## src/rtl/pipe_ctrl_if.sv

```systemverilog
// Hazard/stall controller bundle: hazard inputs from the pipeline, enable and
// flush controls plus performance counters back to it.
interface pipe_ctrl_if #(
    parameter int REG_W = 4,
    parameter int CNT_W = 16
);
    logic             id_ex_memread;
    logic [REG_W-1:0] id_ex_rd;
    logic [REG_W-1:0] if_id_rs;
    logic [REG_W-1:0] if_id_rt;
    logic             if_id_uses_rt;
    logic             branch_taken;
    logic             halt_id;
    logic             icache_stall;
    logic             dcache_stall;

    logic             pc_wen;
    logic             if_id_wen;
    logic             id_ex_wen;
    logic             ex_mem_wen;
    logic             mem_wb_wen;
    logic             if_id_flush;
    logic             id_ex_bubble;
    logic             halted;
    logic [CNT_W-1:0] stall_cnt;
    logic [CNT_W-1:0] flush_cnt;

    modport master (
        output id_ex_memread, id_ex_rd, if_id_rs, if_id_rt, if_id_uses_rt,
               branch_taken, halt_id, icache_stall, dcache_stall,
        input  pc_wen, if_id_wen, id_ex_wen, ex_mem_wen, mem_wb_wen,
               if_id_flush, id_ex_bubble, halted, stall_cnt, flush_cnt
    );

    modport slave (
        input  id_ex_memread, id_ex_rd, if_id_rs, if_id_rt, if_id_uses_rt,
               branch_taken, halt_id, icache_stall, dcache_stall,
        output pc_wen, if_id_wen, id_ex_wen, ex_mem_wen, mem_wb_wen,
               if_id_flush, id_ex_bubble, halted, stall_cnt, flush_cnt
    );
endinterface

```

## src/rtl/pipe_ctrl.sv

```systemverilog
// Central hazard/stall controller for the 5-stage pipeline: zero-cycle
// combinational stall response, HLT drain sequencing and saturating counters.
module pipe_ctrl #(
    parameter int REG_W        = 4,
    parameter int DRAIN_CYCLES = 3,
    parameter int CNT_W        = 16
) (
    input  logic        clk,
    input  logic        rst,
    pipe_ctrl_if.slave  bus
);
    localparam int DW = (DRAIN_CYCLES < 2) ? 1 : $clog2(DRAIN_CYCLES + 1);

    typedef enum logic [1:0] {
        ST_RUN    = 2'd0,
        ST_DRAIN  = 2'd1,
        ST_HALTED = 2'd2
    } state_t;

    state_t          state_q, state_d;
    logic [DW-1:0]   drain_q, drain_d;

    logic [REG_W-1:0] ex_rd, id_rs, id_rt;
    logic             luh;

    logic pc_wen_c, if_id_wen_c, id_ex_wen_c, ex_mem_wen_c, mem_wb_wen_c;
    logic if_id_flush_c, id_ex_bubble_c;

    assign ex_rd = bus.id_ex_rd;
    assign id_rs = bus.if_id_rs;
    assign id_rt = bus.if_id_rt;

    // Register 0 is hardwired, so a load targeting it can never create a hazard.
    assign luh = bus.id_ex_memread && (ex_rd != '0) &&
                 ((ex_rd == id_rs) || (bus.if_id_uses_rt && (ex_rd == id_rt)));

    always_comb begin
        state_d        = state_q;
        drain_d        = drain_q;
        pc_wen_c       = 1'b0;
        if_id_wen_c    = 1'b0;
        id_ex_wen_c    = 1'b0;
        ex_mem_wen_c   = 1'b0;
        mem_wb_wen_c   = 1'b0;
        if_id_flush_c  = 1'b0;
        id_ex_bubble_c = 1'b0;

        case (state_q)
            ST_RUN: begin
                if (bus.dcache_stall) begin
                    // full freeze: every enable stays low
                end else if (luh || (bus.icache_stall && bus.branch_taken)) begin
                    // hold the branch in ID until its redirect fetch can start
                    id_ex_bubble_c = 1'b1;
                    id_ex_wen_c    = 1'b1;
                    ex_mem_wen_c   = 1'b1;
                    mem_wb_wen_c   = 1'b1;
                end else if (bus.branch_taken) begin
                    pc_wen_c       = 1'b1;
                    if_id_wen_c    = 1'b1;
                    id_ex_wen_c    = 1'b1;
                    ex_mem_wen_c   = 1'b1;
                    mem_wb_wen_c   = 1'b1;
                    if_id_flush_c  = 1'b1;
                end else if (bus.icache_stall) begin
                    if_id_wen_c    = 1'b1;
                    id_ex_wen_c    = 1'b1;
                    ex_mem_wen_c   = 1'b1;
                    mem_wb_wen_c   = 1'b1;
                    if_id_flush_c  = 1'b1;
                end else if (bus.halt_id) begin
                    id_ex_wen_c    = 1'b1;
                    ex_mem_wen_c   = 1'b1;
                    mem_wb_wen_c   = 1'b1;
                    drain_d        = DW'(DRAIN_CYCLES);
                    state_d        = ST_DRAIN;
                end else begin
                    pc_wen_c       = 1'b1;
                    if_id_wen_c    = 1'b1;
                    id_ex_wen_c    = 1'b1;
                    ex_mem_wen_c   = 1'b1;
                    mem_wb_wen_c   = 1'b1;
                end
            end
            ST_DRAIN: begin
                id_ex_bubble_c = 1'b1;
                id_ex_wen_c    = !bus.dcache_stall;
                ex_mem_wen_c   = !bus.dcache_stall;
                mem_wb_wen_c   = !bus.dcache_stall;
                if (!bus.dcache_stall) begin
                    if (drain_q == DW'(1)) begin
                        state_d = ST_HALTED;
                    end else begin
                        drain_d = drain_q - DW'(1);
                    end
                end
            end
            ST_HALTED: begin
                state_d = ST_HALTED;
            end
            default: begin
                state_d = ST_RUN;
            end
        endcase

        if (rst) begin
            pc_wen_c       = 1'b0;
            if_id_wen_c    = 1'b0;
            id_ex_wen_c    = 1'b0;
            ex_mem_wen_c   = 1'b0;
            mem_wb_wen_c   = 1'b0;
            if_id_flush_c  = 1'b0;
            id_ex_bubble_c = 1'b0;
        end
    end

    always_ff @(posedge clk or posedge rst) begin
        if (rst) begin
            state_q <= ST_RUN;
            drain_q <= '0;
        end else begin
            state_q <= state_d;
            drain_q <= drain_d;
        end
    end

    // Counter 0 tracks PC stalls, counter 1 tracks IF_ID flushes; both freeze once halted.
    logic [1:0]       cnt_inc;
    logic [CNT_W-1:0] cnt_all [2];

    assign cnt_inc[0] = (state_q != ST_HALTED) && !pc_wen_c;
    assign cnt_inc[1] = (state_q != ST_HALTED) && if_id_flush_c;

    generate
        for (genvar gi = 0; gi < 2; gi++) begin : g_cnt
            logic [CNT_W-1:0] cnt_q;
            always_ff @(posedge clk or posedge rst) begin
                if (rst) begin
                    cnt_q <= '0;
                end else if (cnt_inc[gi] && (cnt_q != '1)) begin
                    cnt_q <= cnt_q + CNT_W'(1);
                end
            end
            assign cnt_all[gi] = cnt_q;
        end
    endgenerate

    assign bus.pc_wen       = pc_wen_c;
    assign bus.if_id_wen    = if_id_wen_c;
    assign bus.id_ex_wen    = id_ex_wen_c;
    assign bus.ex_mem_wen   = ex_mem_wen_c;
    assign bus.mem_wb_wen   = mem_wb_wen_c;
    assign bus.if_id_flush  = if_id_flush_c;
    assign bus.id_ex_bubble = id_ex_bubble_c;
    assign bus.halted       = (state_q == ST_HALTED);
    assign bus.stall_cnt    = cnt_all[0];
    assign bus.flush_cnt    = cnt_all[1];
endmodule

```

## src/flat_wrapper.sv

```systemverilog
// flat-port wrapper written by rule: the top's interface ports become plain ports
module pipe_ctrl_flat 
#(
    parameter int REG_W        = 4,
    parameter int DRAIN_CYCLES = 3,
    parameter int CNT_W        = 16
)
  (clk, rst, bus_id_ex_memread, bus_id_ex_rd, bus_if_id_rs, bus_if_id_rt, bus_if_id_uses_rt, bus_branch_taken, bus_halt_id, bus_icache_stall, bus_dcache_stall, bus_pc_wen, bus_if_id_wen, bus_id_ex_wen, bus_ex_mem_wen, bus_mem_wb_wen, bus_if_id_flush, bus_id_ex_bubble, bus_halted, bus_stall_cnt, bus_flush_cnt);
  pipe_ctrl_if #(.REG_W(REG_W), .CNT_W(CNT_W)) bus_i ();
  input  logic clk;
  input  logic rst;
  input wire logic [$bits(bus_i.id_ex_memread)-1:0] bus_id_ex_memread;
  input wire logic [$bits(bus_i.id_ex_rd)-1:0] bus_id_ex_rd;
  input wire logic [$bits(bus_i.if_id_rs)-1:0] bus_if_id_rs;
  input wire logic [$bits(bus_i.if_id_rt)-1:0] bus_if_id_rt;
  input wire logic [$bits(bus_i.if_id_uses_rt)-1:0] bus_if_id_uses_rt;
  input wire logic [$bits(bus_i.branch_taken)-1:0] bus_branch_taken;
  input wire logic [$bits(bus_i.halt_id)-1:0] bus_halt_id;
  input wire logic [$bits(bus_i.icache_stall)-1:0] bus_icache_stall;
  input wire logic [$bits(bus_i.dcache_stall)-1:0] bus_dcache_stall;
  output wire logic [$bits(bus_i.pc_wen)-1:0] bus_pc_wen;
  output wire logic [$bits(bus_i.if_id_wen)-1:0] bus_if_id_wen;
  output wire logic [$bits(bus_i.id_ex_wen)-1:0] bus_id_ex_wen;
  output wire logic [$bits(bus_i.ex_mem_wen)-1:0] bus_ex_mem_wen;
  output wire logic [$bits(bus_i.mem_wb_wen)-1:0] bus_mem_wb_wen;
  output wire logic [$bits(bus_i.if_id_flush)-1:0] bus_if_id_flush;
  output wire logic [$bits(bus_i.id_ex_bubble)-1:0] bus_id_ex_bubble;
  output wire logic [$bits(bus_i.halted)-1:0] bus_halted;
  output wire logic [$bits(bus_i.stall_cnt)-1:0] bus_stall_cnt;
  output wire logic [$bits(bus_i.flush_cnt)-1:0] bus_flush_cnt;
  assign bus_i.id_ex_memread = bus_id_ex_memread;
  assign bus_i.id_ex_rd = bus_id_ex_rd;
  assign bus_i.if_id_rs = bus_if_id_rs;
  assign bus_i.if_id_rt = bus_if_id_rt;
  assign bus_i.if_id_uses_rt = bus_if_id_uses_rt;
  assign bus_i.branch_taken = bus_branch_taken;
  assign bus_i.halt_id = bus_halt_id;
  assign bus_i.icache_stall = bus_icache_stall;
  assign bus_i.dcache_stall = bus_dcache_stall;
  assign bus_pc_wen = bus_i.pc_wen;
  assign bus_if_id_wen = bus_i.if_id_wen;
  assign bus_id_ex_wen = bus_i.id_ex_wen;
  assign bus_ex_mem_wen = bus_i.ex_mem_wen;
  assign bus_mem_wb_wen = bus_i.mem_wb_wen;
  assign bus_if_id_flush = bus_i.if_id_flush;
  assign bus_id_ex_bubble = bus_i.id_ex_bubble;
  assign bus_halted = bus_i.halted;
  assign bus_stall_cnt = bus_i.stall_cnt;
  assign bus_flush_cnt = bus_i.flush_cnt;
  pipe_ctrl #(.REG_W(REG_W), .DRAIN_CYCLES(DRAIN_CYCLES), .CNT_W(CNT_W)) u_core (.clk(clk), .rst(rst), .bus(bus_i));
endmodule
```

## config.mk

```make
export PLATFORM = ihp-sg13g2
export DESIGN_NAME = pipe_ctrl_flat
export DESIGN_NICKNAME = d
export VERILOG_FILES = /design/src/rtl/pipe_ctrl_if.sv /design/src/rtl/pipe_ctrl.sv /design/src/flat_wrapper.sv
export SDC_FILE = /design/constraint.sdc
export NUM_CORES = 1
export LEC_CHECK = 0
export BUFFER_PORTS_ARGS = -buffer_cell sg13g2_buf_2
export CELL_PAD_IN_SITES_DETAIL_PLACEMENT = 0
export CELL_PAD_IN_SITES_GLOBAL_PLACEMENT = 1
export CORE_ASPECT_RATIO = 1.75
export CORE_MARGIN = 20
export CORE_UTILIZATION = 42
export DETAILED_ROUTE_END_ITERATION = 16
export PLACE_DENSITY = 0.78
export SLEW_MARGIN = 20
export SYNTH_ARGS = -nofsm -noshare
export SYNTH_HDL_FRONTEND = slang
export SYNTH_SLANG_ARGS = --single-unit
```

## constraint.sdc

```tcl
create_clock -name clk -period 1.65 [get_ports clk]
set_input_delay 0.0825 -clock clk [delete_from_list [all_inputs] [get_ports clk]]
set_output_delay 0.0825 -clock clk [all_outputs]
set_load 0.005 [all_outputs]
```

==> results of run 1 <==
==> synthesized netlist by cell type <==
master and count:
sg13g2_nor3_1 10, sg13g2_a22oi_1 1, sg13g2_or3_1 2, sg13g2_a21oi_1 3
sg13g2_nand4_1 14, sg13g2_buf_2 1, sg13g2_nand3_1 10, sg13g2_mux2_1 4
sg13g2_nor4_2 2, sg13g2_and2_1 12, sg13g2_nand2_1 15, sg13g2_dfrbpq_1 36
sg13g2_nor3_2 1, sg13g2_nand2b_1 3, sg13g2_buf_8 2, sg13g2_nand3b_1 1
sg13g2_or2_1 1, sg13g2_nor2_1 8, sg13g2_nor4_1 11, sg13g2_a221oi_1 5
sg13g2_and4_2 1, sg13g2_buf_1 5, sg13g2_and3_1 1, sg13g2_xor2_1 20
sg13g2_and4_1 4, sg13g2_buf_4 3, sg13g2_a21o_1 1, sg13g2_inv_1 9
sg13g2_xnor2_1 14, sg13g2_o21ai_1 5
==> worst max-delay path, stage by stage (launching register included) <==
cell and delay [ns]:
sg13g2_dfrbpq_1 0.19, sg13g2_nor4_1 0.24, sg13g2_buf_1 0.14, sg13g2_nand3b_1 0.09
sg13g2_a221oi_1 0.22, sg13g2_buf_1 0.21, sg13g2_buf_2 0.11
==> flip-flops by register name, summed over array words and instances, names as in the netlist <==
register,count
u_core.bus.flush_cnt,16
u_core.bus.stall_cnt,16
u_core.drain_q,2
u_core.state_q,2
==> metrics by stage <==
step	instances	worst slack, ns	hold slack, ns	power [mW]
2_1_floorplan	205	0.398	0.200	1.83
3_3_place_gp	271	0.220	0.281	2.07
3_5_place_dp	271	0.212	0.281	2.07
4_1_cts	284	0.113	0.102	2.48
5_1_grt	284	0.0256	0.106	2.58
6_report	284	0.137	0.107	2.46
==> per-layer routing <==
layer,GRT usage,wire (µm),up-vias,share of wire
Metal3,0.0730,2590,16,0.38
Metal4,0,72,0,0.010
Metal1,-,-,915,-
Metal5,0,0,-,0
Metal2,0.166,4210,697,0.61
==> final cells by class <==
class	instances	area [µm²]	share of cell area
inverters	9	49.0	0.0113
clock buffers	9	131	0.0302
flip-flops and latches	36	1760	0.407
repair buffers	77	680	0.157
clock inverters	4	21.8	0.00503
multi-input cells	149	1690	0.389
==> cell families after synthesis <==
| family | after synthesis | synth area share |
|---|---|---|
| AO/OA/AOI/OAI | 15 | 0.0464 |
| XOR/XNOR | 34 | 0.136 |
| buffers and inverters | 20 | 0.0509 |
| flip-flops | 36 | 0.485 |
| multiplexers | 4 | 0.0200 |
| AND/OR/NAND/NOR | 96 | 0.262 |
==> power groups by stage <==
| stage | logic [mW] | registers [mW] | clock network, mW |
|---|---|---|---|
| 2_1_floorplan | 0.286 | 1.55 | 0 |
| 3_3_place_gp | 0.492 | 1.58 | 0 |
| 3_5_place_dp | 0.495 | 1.58 | 0 |
| 4_1_cts | 0.498 | 1.56 | 0.419 |
| 5_1_grt | 0.545 | 1.58 | 0.452 |
| 6_report | 0.485 | 1.56 | 0.408 |
==> path summary, 6_finish.rpt <==
path / start / to / cells after the start
min reg2reg: u_core.bus.flush_cnt[12] / u_core.bus.flush_cnt[12] / 1
min: bus_dcache_stall / u_core.state_q[0] / 4
max: u_core.state_q[1] / bus_pc_wen / 6
max reg2reg: u_core.bus.flush_cnt[0] / u_core.bus.flush_cnt[10] / 6
max in group asynchronous: rst / u_core.bus.stall_cnt[0] / 4
min in group asynchronous: rst / u_core.state_q[0] / 2
==> layout by cell type, fill, tap and decap left out, types with 4 or more instances in the layout <==
master,netlist,routed
sg13g2_dfrbpq_1,36,36
sg13g2_nor3_1,10,10
sg13g2_buf_2,1,63
sg13g2_inv_1,9,13
sg13g2_xor2_1,20,20
sg13g2_and2_1,12,12
sg13g2_and4_1,4,4
sg13g2_mux2_1,4,4
sg13g2_nand3_1,10,10
sg13g2_buf_4,3,10
sg13g2_nand2_1,15,15
sg13g2_nor4_1,11,11
sg13g2_xnor2_1,14,14
sg13g2_o21ai_1,5,5
sg13g2_a221oi_1,5,5
sg13g2_buf_1,5,13
sg13g2_nand4_1,14,14
sg13g2_nor2_1,8,8
==> flow_summary.yaml, run 1 <==
status:
  result_of_the_run: "complete, no violations"
cells_and_area:
  syn2layout_area_growth_pct: 19.2
  antenna_cells: 0
  finish.utilization: 0.527
  post-route-cell-area_um2: 4330
  fillers: 484
  drive_gt1_frac: 0.271
  finalNetCount: 302
power:
  power.density_nw_per_um2: 567
  cell_internal_pwr_mw: 1.89
  power_switching_share: 0.232
  vdd_drop_max_mv: 4.82
  p_sw_mw: 0.570
  power.clock.fraction: 0.166
  power_leakage_nw: 260
  share_comb_of_total_power: 0.197
  p_seq_frac: 0.636
placed_design:
  dpl.hpwl_um: 5470
  place.gp.congestion: 0.507
  io_buffers: 59
  placement.cell_area_um2: 4180
synthesis:
  synthDominantCellAreaShare: 0.485
  postSynthRegisterBits: 36
  netlist_instances: 205
  post_synth_instance_area_um2: 3630
  netlist_top_cells_area: "sg13g2_dfrbpq_1, sg13g2_xor2_1, sg13g2_xnor2_1, sg13g2_nand4_1, sg13g2_nor4_1"
  syn-num-nets: 225
  yosys.cell_types.count: 30
  synth_sequential_area_ratio: 0.485
  synth_top_cell_by_area: "sg13g2_dfrbpq_1"
  syn_avg_cell_area_um2: 17.7
  synth.yosys.warnings: 1
global_routing:
  grtUsageTotal: 0.0564
  antenna_found_initial: 0
  global_route_wire_length_before_repair_um: 10800
  grt_overflow: 0
  first_global_vias: 1671
  maximum_number_of_pins_on_one_net_before_global_route_repair: 9
clocking:
  cts_repair_resize_count: 0
  clk_pin_slew_worst_paths_ns: 0.04
  post_cts_hold_buffer_count: 0
  cts_root_buf: "sg13g2_buf_4"
  clockBufferDepth: 2
  post_cts.repair.setup_buffers: 0
  tritoncts: "built"
  clkLatencyLatePin_ns: 0.23
  clock_tree.htree_level_count: 3
  cts_inserted_buffers: 9
  clkSinkCount: 36
sta:
  drv_slew: 0
  slew_headroom: 0.878
  fanout_violations: 0
  hold_violations: 0
  setup_tns_ns: 0
  setup-violations-final: 0
  worstMarginPinSlew_ns: 0.305
  rsz0062_at_grt: "no"
  minimum_period_implied_by_the_final_worst_setup_slack_ns: 1.51
  clock_skew_ns: 0.00421
  maximum_frequency_from_static_timing_analysis_mhz: 661
  finalCritPeriodShare: 0.917
worst_setup_path:
  worst_ep_required_time_ns: 1.57
  crit_type: "flop to primary output"
  critPathMaxFanout: 6
  timing.critical_path.from_type: "flop"
  worst_setup_path_end_kind: "primary output"
  worst_setup_slack_for_register_to_register_paths_ns: 0.24
  timing.critical_path.arrival_ns: 1.43
detailed_routing:
  routed_wirelength_um: 6870
  wirelength_per_cell_um: 24.2
  via_per_inst: 5.73
  route.detailed.drc: 0
  vias: 1628
  drtAntennaViolNets: 0
  drt_first_iter_violations: 95
  detailedRoute.firstPassIterationCount: 4
job:
  timing.max_cap.violations: 0
die:
  placement_rows: 31
  num_tap_cells: 0
  die_area_um2: 18000
  chipHeight_um: 163
  chipWidth_um: 110
  core_um2: 8210
  start_util: 0.443
  top_level_ports: 60
worst_hold_path:
  hold_class: "input pin to flop"
(Power assumes the default switching activity.)
==> run 2, diff against run 1 <==
==> constraint.sdc (replaced) <==
create_clock -name clk -period 1.45 [get_ports clk]
set_input_delay 0.0725 -clock clk [delete_from_list [all_inputs] [get_ports clk]]
set_output_delay 0.0725 -clock clk [all_outputs]
set_load 0.005 [all_outputs]
==> run 2 against run 1 <==
Global-route usage is essentially flat. First-iteration DRC count shrank 26%. Clock power grew 14%. Highest routed layer unchanged. Worst hold slack gained 0.0092 ns. Non-clock buffer count grew 8. Design area grew 1.6%. Clock skew grew 0.0011 ns. Utilization grew 0.82 points. Via count grew 3.5%. Critical endpoint is now u_core.bus.flush_cnt[0].
==> flow_summary.yaml, run 2 (same netlist as run 1, synthesis figures left out) <==
status:
  result_of_the_run: "complete, no violations"
sta:
  worstMarginPinSlew_ns: 0.255
  maximum_frequency_from_static_timing_analysis_mhz: 771
  slew_headroom: 0.898
  drv_slew: 0
  hold_violations: 0
  fanout_violations: 0
  finalCritPeriodShare: 0.894
  worst_slack_ns: 0.154
  setup-violations-final: 0
  minimum_period_implied_by_the_final_worst_setup_slack_ns: 1.30
  setup_tns_ns: 0
  whs_ns: 0.116
  clock_skew_ns: 0.00529
  rsz0062_at_grt: "no"
clocking:
  clockBufferDepth: 2
  tritoncts: "built"
  clkSinkCount: 36
  cts_inserted_buffers: 9
  clkLatencyLatePin_ns: 0.22
  cts_root_buf: "sg13g2_buf_4"
  clk_pin_slew_worst_paths_ns: 0.04
  clock_tree.htree_level_count: 3
  post_cts_hold_buffer_count: 0
worst_hold_path:
  hold-path-cell-count: 4
  hold_class: "input pin to flop"
die:
  core_um2: 8210
  chipHeight_um: 163
  chipWidth_um: 110
  placement_rows: 31
  num_tap_cells: 0
  start_util: 0.443
  top_level_ports: 60
  die_area_um2: 18000
cells_and_area:
  most-common-layout-cells: "sg13g2_buf_2, sg13g2_dfrbpq_1, sg13g2_buf_1"
  finalNetCount: 310
  multi_input_area_um2: 1700
  antenna_cells: 0
  post-route-cell-area_um2: 4400
  fillers: 491
  syn2layout_area_growth_pct: 21.0
  drive_gt1_frac: 0.264
  final_common_cell: "sg13g2_buf_2"
  ff_latch_area_um2: 1760
placed_design:
  place.gp.congestion: 0.514
  dpl.hpwl_um: 5760
  placement.cell_area_um2: 4230
  detailedPlace.worstSlack_ns: 0.0827
  io_buffers: 59
detailed_routing:
  route.detailed.drc: 0
  wl_metal3_um: 2680
  top_layer_used: "Metal4"
  wirelength_per_cell_um: 24.2
  wl_metal2_um: 4260
  drt_first_iter_violations: 70
  vias: 1685
  dr_wl_metal4_um: 114
  detailedRoute.firstPassIterationCount: 4
  routed_wirelength_um: 7050
  via_per_inst: 5.77
  drtAntennaViolNets: 0
worst_setup_path:
  worst_ep_required_time_ns: 1.55
  critPathMaxFanout: 4
  timing.critical_path.from_type: "flop"
  timing.reg2reg.worst_path_depth: 6
  worst_setup_path_end_kind: "flop"
  crit_type: "flop to flop"
  timing.critical_path.arrival_ns: 1.39
global_routing:
  grt_overflow: 0
  grtUsageTotal: 0.0565
  antenna_found_initial: 0
  maximum_number_of_pins_on_one_net_before_global_route_repair: 9
  global_route_wire_length_before_repair_um: 11000
  first_global_vias: 1723
power:
  power_leakage_nw: 256
  vdd_drop_max_mv: 11.2
  power.density_nw_per_um2: 640
job:
  timing.max_cap.violations: 0
run 2: stage by stage:
stage / util / total power [mW] / instances
floorplan: - / 2.08 / 205
global placement: 0.515 / 2.36 / 279
detailed placement: 0.515 / 2.38 / 279
CTS: 0.534 / 2.85 / 292
global route: 0.536 / 2.97 / 292
finish: 0.536 / 2.81 / 292
run 2: layout make-up:
class                      instances  share of cell area
clock inverter                     4             0.00495
inverter                           9              0.0111
multi-input combinational        149               0.386
sequential                        36               0.401
timing repair buffer              85               0.167
clock buffer                       9              0.0297
run 2: worst paths after layout:
| kind | start | slack (ns) | to |
|---|---|---|---|
| worst max-delay path | u_core.bus.flush_cnt[8] | 0.15 | u_core.bus.flush_cnt[0] |
| worst min-delay path | bus_dcache_stall | 0.12 | u_core.state_q[0] |
| worst max register to register | u_core.bus.flush_cnt[8] | 0.15 | u_core.bus.flush_cnt[0] |
| worst min register to register | u_core.bus.flush_cnt[10] | 0.29 | u_core.bus.flush_cnt[10] |
| max in group asynchronous | rst | 0.82 | u_core.bus.flush_cnt[11] |
| min in group asynchronous | rst | 0.19 | u_core.state_q[1] |
run 2: critical path, stage by stage, from the launching register on:
cell and delay (ns):
sg13g2_dfrbpq_1 0.22, sg13g2_and4_1 0.20, sg13g2_and4_1 0.20, sg13g2_nand4_1 0.21, sg13g2_buf_1 0.14, sg13g2_and2_1 0.10
sg13g2_xor2_1 0.10
run 2: metal layers:
layer / GRT usage / vias to the layer above
Metal5: 0 / -
Metal4: 0 / 0
Metal3: 0.0778 / 28
Metal2: 0.160 / 729
Metal1: - / 928
run 2: timing repair:
action | in CTS | in global routing
hold endpoints to repair | 0 | 0
resized for setup | 0 | 2
endpoints found under the setup margin | 0 | 5
setup buffers | 0 | 0
run 2: power by group:
part | total [mW] | internal, mW | switching [mW]
clock | 0.465 | 0.235 | 0.229
combinational | 0.580 | 0.296 | 0.284
sequential | 1.77 | 1.62 | 0.149
==> run 3, diff against run 2 <==
--- a/config.mk
+++ b/config.mk
@@ -10,9 +10,10 @@
 export CELL_PAD_IN_SITES_GLOBAL_PLACEMENT = 1
 export CORE_ASPECT_RATIO = 1.75
 export CORE_MARGIN = 20
-export CORE_UTILIZATION = 42
+export CORE_UTILIZATION = 43
+export CTS_BUF_LIST = sg13g2_buf_4 sg13g2_buf_8
 export DETAILED_ROUTE_END_ITERATION = 16
-export PLACE_DENSITY = 0.78
+export PLACE_DENSITY = 0.8
 export SLEW_MARGIN = 20
 export SYNTH_ARGS = -nofsm -noshare
 export SYNTH_HDL_FRONTEND = slang
==> run 3 against run 2 <==
Fmax fell by 2.0%. Worst setup slack got worse by 0.027 ns. Clock skew rose by 0.00060 ns. Utilization rose by 1.4 points. Critical path depth did not move. Flip-flop and latch count did not move. Combinational power rose by 1%. Global-route usage rose by 0.25 points. Sequential power barely moved. Clock-buffer cell count did not move.
==> flow_summary.yaml, run 3 (same netlist as run 1, synthesis figures left out) <==
power:
  share_comb_of_total_power: 0.208
  p_seq_frac: 0.626
  power.density_nw_per_um2: 634
  power_switching_share: 0.236
  cell_internal_pwr_mw: 2.16
  vdd_drop_max_mv: 8.79
  power_leakage_nw: 247
  p_sw_mw: 0.667
  power.clock.fraction: 0.165
status:
  result_of_the_run: "complete, no violations"
cells_and_area:
  most-common-layout-cells: "sg13g2_buf_2, sg13g2_dfrbpq_1, sg13g2_buf_1"
  final_common_cell: "sg13g2_buf_2"
  fillers: 465
  antenna_cells: 0
  syn2layout_area_growth_pct: 22.5
  final_cell_count_no_fill: 300
  drive_gt1_frac: 0.257
  finalNetCount: 318
  post-route-cell-area_um2: 4450
job:
  timing.max_cap.violations: 0
worst_setup_path:
  crit_type: "flop to primary output"
  critPathSlowestCell: "sg13g2_dfrbpq_1"
  critPathMaxFanout: 7
  cpLargestDelayFamily: "buffers and inverters"
  worst_path_largest_cell_delay_ns: 0.20
  worst_setup_path_end_kind: "primary output"
  critPathBufInv: 3
  critical_path.most_common_cell: "sg13g2_buf_1"
  worst_ep_required_time_ns: 1.38
  timing.critical_path.from_type: "flop"
  crit_path_cell_trace: "nor4_2 > nand3b_1 > a221oi_1 > buf_1 > buf_1 > buf_2"
  timing.critical_path.arrival_ns: 1.25
global_routing:
  global_route_wire_length_before_repair_um: 11300
  grtUsageTotal: 0.0591
  antenna_found_initial: 0
  maximum_number_of_pins_on_one_net_before_global_route_repair: 9
  grt_overflow: 0
  first_global_vias: 1712
detailed_routing:
  wirelength_per_cell_um: 23.8
  vias: 1706
  route.detailed.drc: 0
  detailedRoute.firstPassIterationCount: 4
  drtAntennaViolNets: 0
  routed_wirelength_um: 7150
  drt_first_iter_violations: 105
  via_per_inst: 5.69
die:
  start_util: 0.449
  core_um2: 8100
  die_area_um2: 17700
  chipHeight_um: 162
  placement_rows: 31
  chipWidth_um: 109
  num_tap_cells: 0
  top_level_ports: 60
placed_design:
  placedCellCount: 284
  dpl.hpwl_um: 5790
  placement.cell_area_um2: 4260
  io_buffers: 59
  place.gp.congestion: 0.518
  detailedPlace.worstSlack_ns: 0.0620
sta:
  maximum_frequency_from_static_timing_analysis_mhz: 756
  drv_slew: 0
  worstMarginPinSlew_ns: 0.288
  clock_skew_ns: 0.00590
  worst_slack_ns: 0.127
  fanout_violations: 0
  slew_headroom: 0.885
  minimum_period_implied_by_the_final_worst_setup_slack_ns: 1.32
  finalCritPeriodShare: 0.912
  hold_violations: 0
  rsz0062_at_grt: "no"
  setup-violations-final: 0
  whs_ns: 0.128
  setup_tns_ns: 0
clocking:
  cts_inserted_buffers: 9
  tritoncts: "built"
  clk_pin_slew_worst_paths_ns: 0.04
  clkLatencyLatePin_ns: 0.23
  clkSinkCount: 36
  clockBufferDepth: 2
  clock_tree.htree_level_count: 3
  post_cts_hold_buffer_count: 0
  cts_root_buf: "sg13g2_buf_4"
worst_hold_path:
  hold_class: "input pin to flop"
[run 3: cell count changes in the layout (fill, tap and decap cells not counted)]
cell	delta
sg13g2_buf_4	-1
sg13g2_buf_1	+8
sg13g2_buf_2	+1
[run 3: stage by stage]
stage | utilization | total power, mW
CTS | 0.545 | 2.85
detailed placement | 0.526 | 2.38
finish | 0.550 | 2.82
floorplan | - | 2.08
global placement | 0.526 | 2.37
global route | 0.550 | 2.99
[run 3: final cells by class]
class                           count  area (µm²)  share of cell area
Sequential cell                    36        1760               0.396
Multi-Input combinational cell    149        1700               0.381
Timing Repair Buffer               93         789               0.177
Clock buffer                        9         131              0.0294
Inverter                            9        49.0              0.0110
Clock inverter                      4        21.8             0.00489
[run 3: what timing repair did]
action	in CTS	in global routing
endpoints found under the setup margin	0	10
gates resized for setup	0	1
setup buffers	0	3
[run 3: power by group through the flow]
stage	clock [mW]	sequential (mW)	combinational (mW)
2_1_floorplan	0	1.76	0.325
3_3_place_gp	0	1.78	0.587
3_5_place_dp	0	1.78	0.599
4_1_cts	0.480	1.77	0.601
5_1_grt	0.529	1.80	0.660
6_report	0.467	1.77	0.588
[run 3: final timing paths]
kind                                           from                       end  slack (ns)  cells after the start
setup / recovery                  u_core.state_q[1]                bus_pc_wen        0.13                      6
hold / removal                     bus_dcache_stall         u_core.state_q[0]        0.13                      4
setup reg to reg                  u_core.state_q[0]   u_core.bus.stall_cnt[3]        0.15                      8
hold reg to reg            u_core.bus.flush_cnt[12]  u_core.bus.flush_cnt[12]        0.29                      1
max in group asynchronous                       rst  u_core.bus.stall_cnt[11]        0.86                      4
min in group asynchronous                       rst         u_core.state_q[1]        0.21                      2
[run 3: layer usage]
metal / wire length (µm) / vias to the layer above / track usage
Metal5: 0 / - / 0
Metal1: - / 948 / -
Metal3: 2730 / 20 / 0.0768
Metal2: 4290 / 738 / 0.173
Metal4: 134 / 0 / 0
[run 3: worst reg2reg max path: stages, from the launching register on]
cell and delay (ns):
sg13g2_dfrbpq_1 0.19, sg13g2_buf_1 0.15, sg13g2_inv_1 0.09, sg13g2_nand2_1 0.06
sg13g2_buf_1 0.17, sg13g2_buf_1 0.14, sg13g2_nand4_1 0.13, sg13g2_nor3_1 0.13
sg13g2_xor2_1 0.12
